==> src/rtl/spi_pkg.sv <==
// Shared types and constants for the SPI slave receiver.
// The state encoding is the value reported on diag_state.
package spi_pkg;

  localparam int BYTE_BITS   = 8;
  localparam int FRAME_CNT_W = 16;
  localparam int BIT_CNT_W   = $clog2(BYTE_BITS);

  typedef enum logic [1:0] {
    ST_IDLE         = 2'd0,
    ST_RECV         = 2'd1,
    ST_WAIT_CS_HIGH = 2'd2
  } state_t;

endpackage

==> src/rtl/spi_slave_rx_if.sv <==
// SPI pins, FIFO write port and status signals of the SPI slave receiver.
// The slave modport is the receiver side; master is the SPI host and FIFO side.
interface spi_slave_rx_if;
  import spi_pkg::*;

  logic                   sclk;
  logic                   cs_n;
  logic                   mosi;
  logic                   fifo_full;
  logic                   ovf_clr;
  logic                   fifo_write;
  logic [BYTE_BITS-1:0]   fifo_wdata;
  logic                   overflow;
  logic                   frame_done;
  logic                   frame_err;
  logic [FRAME_CNT_W-1:0] frame_bytes;
  logic [1:0]             diag_state;

  modport slave (
    input  sclk, cs_n, mosi, fifo_full, ovf_clr,
    output fifo_write, fifo_wdata, overflow, frame_done, frame_err, frame_bytes, diag_state
  );

  modport master (
    output sclk, cs_n, mosi, fifo_full, ovf_clr,
    input  fifo_write, fifo_wdata, overflow, frame_done, frame_err, frame_bytes, diag_state
  );

endinterface

==> src/rtl/spi_slave_rx_sync.sv <==
// Multi-flop synchronizer for one asynchronous input, with rise/fall detection
// on the synchronized level. RST_VAL is the line's idle level.
module spi_sync #(
  parameter int STAGES  = 2,
  parameter bit RST_VAL = 1'b0
) (
  input  logic clk,
  input  logic rst,
  input  logic async_in,
  output logic sync_out,
  output logic rise,
  output logic fall
);

  genvar gi;
  generate
    for (gi = 0; gi < STAGES; gi++) begin : g_stage
      logic q_reg;
      logic d_in;
      if (gi == 0) begin : g_in
        assign d_in = async_in;
      end else begin : g_chain
        assign d_in = g_stage[gi-1].q_reg;
      end
      always_ff @(posedge clk) begin
        if (rst) q_reg <= RST_VAL;
        else     q_reg <= d_in;
      end
    end
  endgenerate

  logic prev_reg;

  always_ff @(posedge clk) begin
    if (rst) prev_reg <= RST_VAL;
    else     prev_reg <= sync_out;
  end

  assign sync_out = g_stage[STAGES-1].q_reg;
  assign rise     = sync_out & ~prev_reg;
  assign fall     = ~sync_out & prev_reg;

endmodule

==> src/rtl/spi_slave_rx.sv <==
// SPI mode-0 slave receiver: assembles bytes from the oversampled SPI pins,
// strobes them into a downstream FIFO and reports per-frame byte counts.
module spi_slave_rx
  import spi_pkg::*;
#(
  parameter int SYNC_STAGES = 2,
  parameter bit MSB_FIRST   = 1'b1
) (
  input  logic           clk,
  input  logic           rst,
  spi_slave_rx_if.slave  bus
);

  // Sync lanes: 0 = sclk, 1 = cs_n, 2 = mosi; reset to the idle bus levels.
  localparam logic [2:0] SYNC_IDLE = 3'b010;
  localparam int         SETTLE_W  = $clog2(SYNC_STAGES + 1);

  logic [2:0] raw_in;
  logic [2:0] sync_lvl;
  logic [2:0] sync_rise;
  logic [2:0] sync_fall;

  assign raw_in = {bus.mosi, bus.cs_n, bus.sclk};

  genvar gi;
  generate
    for (gi = 0; gi < 3; gi++) begin : g_sync
      spi_sync #(
        .STAGES  (SYNC_STAGES),
        .RST_VAL (SYNC_IDLE[gi])
      ) u_sync (
        .clk      (clk),
        .rst      (rst),
        .async_in (raw_in[gi]),
        .sync_out (sync_lvl[gi]),
        .rise     (sync_rise[gi]),
        .fall     (sync_fall[gi])
      );
    end
  endgenerate

  logic sclk_rise;
  logic cs_rise;
  logic cs_fall;
  logic cs_lvl;
  logic mosi_lvl;
  logic unused_sync;

  assign sclk_rise   = sync_rise[0];
  assign cs_rise     = sync_rise[1];
  assign cs_fall     = sync_fall[1];
  assign cs_lvl      = sync_lvl[1];
  assign mosi_lvl    = sync_lvl[2];
  assign unused_sync = ^{sync_lvl[0], sync_fall[0], sync_rise[2], sync_fall[2]};

  state_t                 state_reg;
  logic [SETTLE_W-1:0]    settle_reg;
  logic [BIT_CNT_W-1:0]   bit_cnt_reg;
  logic [FRAME_CNT_W-1:0] byte_cnt_reg;
  logic [BYTE_BITS-1:0]   shift_reg;
  logic [BYTE_BITS-1:0]   shift_next;
  logic                   fifo_write_reg;
  logic [BYTE_BITS-1:0]   fifo_wdata_reg;
  logic                   overflow_reg;
  logic                   frame_done_reg;
  logic                   frame_err_reg;
  logic [FRAME_CNT_W-1:0] frame_bytes_reg;
  logic                   settled;
  logic                   byte_done;

  always_comb begin
    shift_next = shift_reg;
    if (MSB_FIRST) shift_next = {shift_reg[BYTE_BITS-2:0], mosi_lvl};
    else           shift_next = {mosi_lvl, shift_reg[BYTE_BITS-1:1]};
  end

  // The synchronizers come out of reset holding idle levels, not real samples;
  // cs_n is trusted only once the chain has been refilled from the pin.
  assign settled   = (settle_reg == SETTLE_W'(SYNC_STAGES));
  assign byte_done = (bit_cnt_reg == BIT_CNT_W'(BYTE_BITS - 1));

  always_ff @(posedge clk) begin
    if (rst) begin
      state_reg       <= ST_WAIT_CS_HIGH;
      settle_reg      <= '0;
      bit_cnt_reg     <= '0;
      byte_cnt_reg    <= '0;
      shift_reg       <= '0;
      fifo_write_reg  <= 1'b0;
      fifo_wdata_reg  <= '0;
      overflow_reg    <= 1'b0;
      frame_done_reg  <= 1'b0;
      frame_err_reg   <= 1'b0;
      frame_bytes_reg <= '0;
    end else begin
      fifo_write_reg <= 1'b0;
      frame_done_reg <= 1'b0;
      frame_err_reg  <= 1'b0;
      if (!settled) settle_reg <= settle_reg + 1'b1;
      // A drop later in this block overrides the clear.
      if (bus.ovf_clr) overflow_reg <= 1'b0;

      case (state_reg)
        ST_IDLE: begin
          if (cs_fall) begin
            state_reg    <= ST_RECV;
            bit_cnt_reg  <= '0;
            byte_cnt_reg <= '0;
            shift_reg    <= '0;
          end
        end
        ST_RECV: begin
          if (cs_rise) begin
            state_reg       <= ST_IDLE;
            frame_done_reg  <= 1'b1;
            frame_err_reg   <= (bit_cnt_reg != '0);
            frame_bytes_reg <= byte_cnt_reg;
            bit_cnt_reg     <= '0;
            shift_reg       <= '0;
          end else if (sclk_rise) begin
            shift_reg   <= shift_next;
            bit_cnt_reg <= bit_cnt_reg + 1'b1;
            if (byte_done) begin
              if (!bus.fifo_full) begin
                fifo_write_reg <= 1'b1;
                fifo_wdata_reg <= shift_next;
              end else begin
                overflow_reg <= 1'b1;
              end
              if (byte_cnt_reg != '1) byte_cnt_reg <= byte_cnt_reg + 1'b1;
            end
          end
        end
        ST_WAIT_CS_HIGH: begin
          if (settled && cs_lvl) state_reg <= ST_IDLE;
        end
        default: state_reg <= ST_WAIT_CS_HIGH;
      endcase
    end
  end

  assign bus.fifo_write  = fifo_write_reg;
  assign bus.fifo_wdata  = fifo_wdata_reg;
  assign bus.overflow    = overflow_reg;
  assign bus.frame_done  = frame_done_reg;
  assign bus.frame_err   = frame_err_reg;
  assign bus.frame_bytes = frame_bytes_reg;
  assign bus.diag_state  = state_reg;

endmodule

==> src/flat_wrapper.sv <==
// flat-port wrapper written by rule: the top's interface ports become plain ports
module spi_slave_rx_flat import spi_pkg::*;
#(
  parameter int SYNC_STAGES = 2,
  parameter bit MSB_FIRST   = 1'b1
)
  (clk, rst, bus_sclk, bus_cs_n, bus_mosi, bus_fifo_full, bus_ovf_clr, bus_fifo_write, bus_fifo_wdata, bus_overflow, bus_frame_done, bus_frame_err, bus_frame_bytes, bus_diag_state);
  spi_slave_rx_if bus_i ();
  input  logic clk;
  input  logic rst;
  input wire logic [$bits(bus_i.sclk)-1:0] bus_sclk;
  input wire logic [$bits(bus_i.cs_n)-1:0] bus_cs_n;
  input wire logic [$bits(bus_i.mosi)-1:0] bus_mosi;
  input wire logic [$bits(bus_i.fifo_full)-1:0] bus_fifo_full;
  input wire logic [$bits(bus_i.ovf_clr)-1:0] bus_ovf_clr;
  output wire logic [$bits(bus_i.fifo_write)-1:0] bus_fifo_write;
  output wire logic [$bits(bus_i.fifo_wdata)-1:0] bus_fifo_wdata;
  output wire logic [$bits(bus_i.overflow)-1:0] bus_overflow;
  output wire logic [$bits(bus_i.frame_done)-1:0] bus_frame_done;
  output wire logic [$bits(bus_i.frame_err)-1:0] bus_frame_err;
  output wire logic [$bits(bus_i.frame_bytes)-1:0] bus_frame_bytes;
  output wire logic [$bits(bus_i.diag_state)-1:0] bus_diag_state;
  assign bus_i.sclk = bus_sclk;
  assign bus_i.cs_n = bus_cs_n;
  assign bus_i.mosi = bus_mosi;
  assign bus_i.fifo_full = bus_fifo_full;
  assign bus_i.ovf_clr = bus_ovf_clr;
  assign bus_fifo_write = bus_i.fifo_write;
  assign bus_fifo_wdata = bus_i.fifo_wdata;
  assign bus_overflow = bus_i.overflow;
  assign bus_frame_done = bus_i.frame_done;
  assign bus_frame_err = bus_i.frame_err;
  assign bus_frame_bytes = bus_i.frame_bytes;
  assign bus_diag_state = bus_i.diag_state;
  spi_slave_rx #(.SYNC_STAGES(SYNC_STAGES), .MSB_FIRST(MSB_FIRST)) u_core (.clk(clk), .rst(rst), .bus(bus_i));
endmodule
==> config.mk <==
export PLATFORM = ihp-sg13g2
export DESIGN_NAME = spi_slave_rx_flat
export DESIGN_NICKNAME = d
export VERILOG_FILES = /design/src/rtl/spi_pkg.sv /design/src/rtl/spi_slave_rx_if.sv /design/src/rtl/spi_slave_rx_sync.sv /design/src/rtl/spi_slave_rx.sv /design/src/flat_wrapper.sv
export SDC_FILE = /design/constraint.sdc
export NUM_CORES = 1
export LEC_CHECK = 0
export BUFFER_PORTS_ARGS = -buffer_cell sg13g2_buf_2
export CORE_ASPECT_RATIO = 0.7
export CORE_MARGIN = 20
export CORE_UTILIZATION = 58
export DETAILED_ROUTE_END_ITERATION = 10
export GPL_ROUTABILITY_DRIVEN = 1
export PLACE_DENSITY = 0.82
export SYNTH_ARGS = -nofsm -noshare
export SYNTH_HDL_FRONTEND = slang
export SYNTH_SLANG_ARGS = --single-unit
==> constraint.sdc <==
create_clock -name clk -period 1.7 [get_ports clk]
set_clock_uncertainty 0.15 [all_clocks]
set_input_delay 0.34 -clock clk [delete_from_list [all_inputs] [get_ports clk]]
set_output_delay 0.34 -clock clk [all_outputs]
set_load 0.01 [all_outputs]
==> results of run 1 <==
-- cell type report --
type	instances	area (sq um)	area share, %
Tie cell	66	479	6.72
Clock buffer	17	392	5.49
Timing Repair Buffer	67	581	8.14
Inverter	11	59.9	0.839
Clock inverter	14	76.2	1.07
Sequential cell	66	3230	45.3
Multi-Input combinational cell	250	2310	32.4
-- per-stage QoR --
step,hold WS (ns),utilization [%],setup slack (ns),instances,instance area [sq um]
global route,0.0695,75.5,0.0508,491,7130
detailed placement,0.0983,70.0,0.135,457,6610
global placement,0.0988,70.0,0.216,457,6610
floorplan,0.0964,-,0.313,412,6290
CTS,0.000528,75.3,0.117,490,7110
finish,0.0852,75.5,0.164,491,7130
-- power by group --
group	internal [mW]	switching, mW	total, mW
clock network	0.733	0.446	1.18
logic	0.0307	0.0490	0.0798
registers	2.11	0.0107	2.12
-- layer usage --
layer	wire [um]	GRT usage, %
Metal2	5110	16.8
Metal3	4650	12.3
Metal4	136	0.0460
Metal5	0	0
-- critical path, cell delays in order, from the launching register on --
cell and delay (ns):
dfrbpq_1 0.26, nand3_1 0.19, nor4_2 0.27, a221oi_1 0.15, buf_1 0.17, a21o_1 0.15, a21oi_2 0.06
-- how the worst min path moves through the flow --
stage,to,depth (start not counted),start,slack (ns)
after floorplan,u_core.g_sync[0].u_sync.sync_out,1,u_core.g_sync[0].u_sync.g_stage[0].q_reg,0.1
after global placement,u_core.g_sync[2].u_sync.sync_out,1,u_core.g_sync[2].u_sync.g_stage[0].q_reg,0.1
after detailed placement,u_core.g_sync[2].u_sync.sync_out,1,u_core.g_sync[2].u_sync.g_stage[0].q_reg,0.1
after CTS,u_core.g_sync[1].u_sync.g_stage[0].q_reg,2,bus_cs_n,0.0005
after global routing,u_core.bus.overflow,4,bus_ovf_clr,0.07
final,u_core.bus.overflow,4,bus_ovf_clr,0.09
-- logic make-up (layout without fill, tap and decap cells) --
group                  after synthesis  in the layout  synth area share (%)
multiplexers                         4              4                  1.25
flip-flops                          66             66                  55.6
XOR/XNOR                             1              1                 0.250
buffers and inverters               30            109                  4.56
AND/OR/NAND/NOR                    159            159                  23.8
AO/OA/AOI/OAI                       86             86                  14.4
other                                1             66                 0.125
-- cells in the mapped netlist (2+ instances only) --
master    count
a21o_1       11
nor4_1        4
buf_1        12
nand4_1       4
and3_1        3
or4_2         2
dfrbpq_1     66
nand2_1      63
o21ai_1      16
and2_1        5
or2_1         6
nor2_1       17
or3_1         2
nand3b_1      2
nand2b_1     13
buf_2         2
inv_1        11
a221oi_1      2
a21oi_1      55
nand3_1      16
mux2_1        4
nor3_1        9
buf_4         2
buf_8         3
nor2b_1       8
-- what timing repair did --
item / CTS / global route
hold endpoints to repair: 2 / 1
resized for setup: 0 / 1
hold buffers: 2 / 1
endpoints found under the setup margin: 0 / 5
setup buffers: 0 / 0
==> results by group, run 1 <==
Status
  – Outcome: finished, violations left
  – Failing checks: max-fanout violations

Layout
  – Fin nets: 486
  – Layout cell share with drive strength beyond 1: 12.8%
  – Fillers: 452
  – Area Overhead vs Synth: 22.7%
  – Number of antenna diodes: 0
  – Most frequent cells in the layout: 66 x dfrbpq_1, 66 x tiehi, 63 x nand2_1

Timing
  – Slew HR: 86.3%
  – Highest clock rate: between 600 and 700 MHz
  – Period utilisation layout: 90.4%
  – Final setup viols: 0
  – Max-fanout violation count: 1
  – Fin. max-slew vios: 0
  – RSZ-0062 raised after global routing: no
  – Hold violation count in the final report: 0
  – Setup_tns: 0 ns
  – Worst-Margin Slew: roughly 0.34 ns
  – Final min period: 1.54 ns

Synthesis
  – Unique cell type count in the Yosys netlist: 34
  – Sequential cell area fraction in the yosys report: about 56%
  – Synth top area share: 55.6%
  – Top cells by area, synth: dfrbpq_1 56%, a21oi_1 8.6%, nand2_1 7.9%
  – Avg Inst Size Synth: 16.8 sq um
  – Yosys reg bits: 66
  – Largest area contributor in the netlist: dfrbpq_1
  – Dominant synthesized flop cell: dfrbpq_1
  – Yosys Warn Count: 1
  – Mapped cell area: 5810 sq um
  – Syn Inst Count: 347

Global route
  – Largest net degree at the start of global routing: 17
  – Global Route Usage Sum: 7.17%
  – Initial antenna violation count: 0
  – First-pass GRT wire length: 16300 um
  – Total grt overflow: 0
  – Vias in the first global route: 2769

Die
  – Die Span Y: 124 um
  – Core area: 9450 sq um
  – Tapcells: 0
  – Die X: 160 um
  – Initial Util: 61.5%
  – Cell Rows: 21
  – DIE AREA: around 20000 sq um
  – I/O Pins: 37

Route
  – Vias per inst: 5.37
  – DRT Wirelength: 9900 um
  – Final ANT Viol Nets: 0
  – Wirelength per Cell: 20.2 um
  – # DRC: 0
  – Detailed Routing Iterations Pass 1: 4
  – Drt initial violations: 90
  – Via Count: 2638

Clocking
  – Clk sink count: 66
  – CTS tree: done
  – Cts bufs inserted: 17
  – Skew-Pair Late Insertion Delay: 0.34 ns
  – Root Buffer: buf_4
  – Clk buf depth: 2
  – H-Tree Level Count: 4
  – Clk slew on worst S/H paths: around 0.030 ns

Setup path
  – Crit path launch type: flop
  – Crit Path Class: flop to flop
  – CP Max Fanout: 7
  – CP startpoint: u_core.byte_cnt_reg[4]
  – Reg2Reg Depth: 6
  – Worst Path Required: 1.75 ns
  – R2R Path Start: u_core.byte_cnt_reg[4]
  – Worst setup EP type: flop
  – R2R Setup Slk: 0.16 ns
  – RR Endpoint: u_core.byte_cnt_reg[12]
  – WP data arrival: 1.59 ns
  – Worst setup path end: u_core.byte_cnt_reg[12]

Power and ir drop
  – Pwr Total: about 3.4 mW
  – Leak: 175 nW
  – Cell area power density: 474 nW/um^2
  – IR drop worst, VDD: 9.08 mV

Placed design
  – IO Port Bufs: 36
  – GP Congestion: 0.518
  – Detailed placement HPWL: between 7000 and 8000 um

Min path
  – Worst min path class: input pin to flop

Run
  – # Max-Cap Violations: 0
No activity file was read; power rests on OpenSTA's default activity.
==> inputs of run 2 (changes only) <==
Settings changed: MAX_ROUTING_LAYER from default to Metal4.
==> run 2 against run 1 <==
Against the previous run: the run still ends with max-fanout violations unresolved; first-iteration DRC count grew 16%; cell count did not move; non-clock buffer count unchanged; largest cell class unchanged; highest routed layer unchanged.
==> results by group, run 2 (same netlist as run 1, synthesis figures left out) <==
Status
  – Outcome: finished, violations left
  – Failing checks: max-fanout violations

Setup path
  – Crit path launch type: flop
  – R2R Setup Slk: 0.18 ns
  – Crit-path max cell delay: 0.30 ns
  – CP Max Fanout: 7
  – Crit Path Class: flop to flop
  – R2R Path Start: u_core.byte_cnt_reg[1]
  – WP data arrival: 1.59 ns
  – Worst Path Required: roughly 1.8 ns
  – Worst setup EP type: flop
  – Reg2Reg Depth: 5
  – Worst path slowest cell: nor4_1
  – CP cell instances: nand4_1 -> buf_1 -> or2_2 -> nor4_1 -> a21o_1
  – RR Endpoint: u_core.byte_cnt_reg[9]

Clocking
  – Clk sink count: 66
  – H-Tree Level Count: 4
  – Root Buffer: buf_4
  – CTS tree: done
  – Cts bufs inserted: 17
  – Skew-Pair Late Insertion Delay: 0.33 ns
  – Clk buf depth: 2
  – Clk slew on worst S/H paths: 0.03 ns

Layout
  – Most frequent cells in the layout: 66 x dfrbpq_1, 66 x tiehi, 63 x nand2_1
  – Number of antenna diodes: 0
  – Area Overhead vs Synth: 22.7%
  – Fin cells: ~490
  – Layout cell share with drive strength beyond 1: between 10% and 20%
  – Fin nets: about 490

Route
  – Final ANT Viol Nets: 0
  – Wirelength per Cell: 20.1 um
  – DRT Wirelength: 9890 um
  – # DRC: 0
  – Vias per inst: 5.39
  – Detailed Routing Iterations Pass 1: 5
  – Via Count: 2648
  – Drt initial violations: 104

Timing
  – Final setup viols: 0
  – Highest clock rate: roughly 660 MHz
  – Setup_tns: 0 ns
  – Max-fanout violation count: 1
  – Fin. max-slew vios: 0
  – Worst-Margin Slew: 0.332 ns
  – Period utilisation layout: about nine tenths
  – Final min period: 1.52 ns
  – Hold violation count in the final report: 0
  – Slew HR: 86.7%
  – Setup slack after layout: 0.179 ns
  – RSZ-0062 raised after global routing: no

Global route
  – Initial antenna violation count: 0
  – Vias in the first global route: 2791
  – Global Route Usage Sum: 9.96%
  – Largest net degree at the start of global routing: 17
  – First-pass GRT wire length: 16300 um
  – Total grt overflow: 0

Die
  – DIE AREA: 19800 sq um
  – Core area: 9450 sq um
  – Tapcells: 0
  – Initial Util: between 60 and 70%
  – Cell Rows: 21
  – Die Span Y: about 120 um
  – Die X: 160 um
  – I/O Pins: 37

Placed design
  – Pre-CTS WS: 0.135 ns
  – IO Port Bufs: 36
  – Detailed placement HPWL: between 7000 and 8000 um
  – GP Congestion: about 0.62
  – Placed Instances: around 460

Min path
  – Hold EP: u_core.bus.overflow
  – Hold Crit Start: bus_ovf_clr
  – Hold Crit Depth: 4
  – Worst min path class: input pin to flop

Run
  – # Max-Cap Violations: 0

Power and ir drop
  – IR drop worst, VDD: 9.02 mV
  – Leak: 175 nW
  – Cell area power density: 474 nW/um^2
[run 2: layout make-up]
type                       count  area [sq um]
clock buffer                  17           392
clock inverter                14          76.2
fill                         452          2320
inverter                      11          59.9
multi-input combinational    250          2310
sequential                    66          3230
tie                           66           479
timing repair buffer          67           581
[run 2: worst max path at each step]
stage / startpoint / to / depth (start not counted) / slack, ns
3_3_place_gp: u_core.byte_cnt_reg[1] / u_core.byte_cnt_reg[9] / 5 / 0.22
6_report: u_core.byte_cnt_reg[1] / u_core.byte_cnt_reg[9] / 5 / 0.18
4_1_cts: u_core.bus.diag_state[0] / u_core.bus.fifo_wdata[1] / 7 / 0.12
2_1_floorplan: u_core.byte_cnt_reg[0] / u_core.byte_cnt_reg[12] / 6 / 0.31
5_1_grt: u_core.byte_cnt_reg[1] / u_core.byte_cnt_reg[10] / 5 / 0.05
3_5_place_dp: u_core.bus.diag_state[0] / u_core.bus.fifo_wdata[1] / 7 / 0.14
[run 2: layer usage]
metal | up-vias | GRT usage [%] | wire, um
Metal2 | 1154 | 16.5 | 4980
Metal3 | 49 | 12.5 | 4710
Metal1 | 1445 | - | -
Metal4 | 0 | 0.0460 | 207
Metal5 | - | - | 0
[run 2: what timing repair did]
action,CTS,global route
hold buffers,2,1
setup endpoints to repair,0,6
hold endpoints to repair,2,1
gates resized for setup,0,1
setup buffers,0,0
[run 2: where the power goes]
| part | switching [mW] | internal (mW) |
|---|---|---|
| logic | 0.0491 | 0.0307 |
| clock network | 0.445 | 0.733 |
| registers | 0.0107 | 2.11 |
[run 2: worst max-delay path, delay by kind of cell, from the launching register on]
kind,cells,cell delay (ns)
AND/OR/NAND/NOR,3,0.67
flip-flops,1,0.25
AO/OA/AOI/OAI,1,0.19
buffers and inverters,1,0.15
[run 2: per-stage QoR]
stage | util (%) | power, mW | cell area, sq um | hold WS (ns)
after floorplan | - | 2.20 | 6290 | 0.0964
after global placement | 70.0 | 2.22 | 6610 | 0.0988
after detailed placement | 70.0 | 2.22 | 6610 | 0.0983
after CTS | 75.3 | 3.41 | 7110 | 0.000528
after global routing | 75.5 | 3.48 | 7130 | 0.0752
final | 75.5 | 3.38 | 7130 | 0.0847
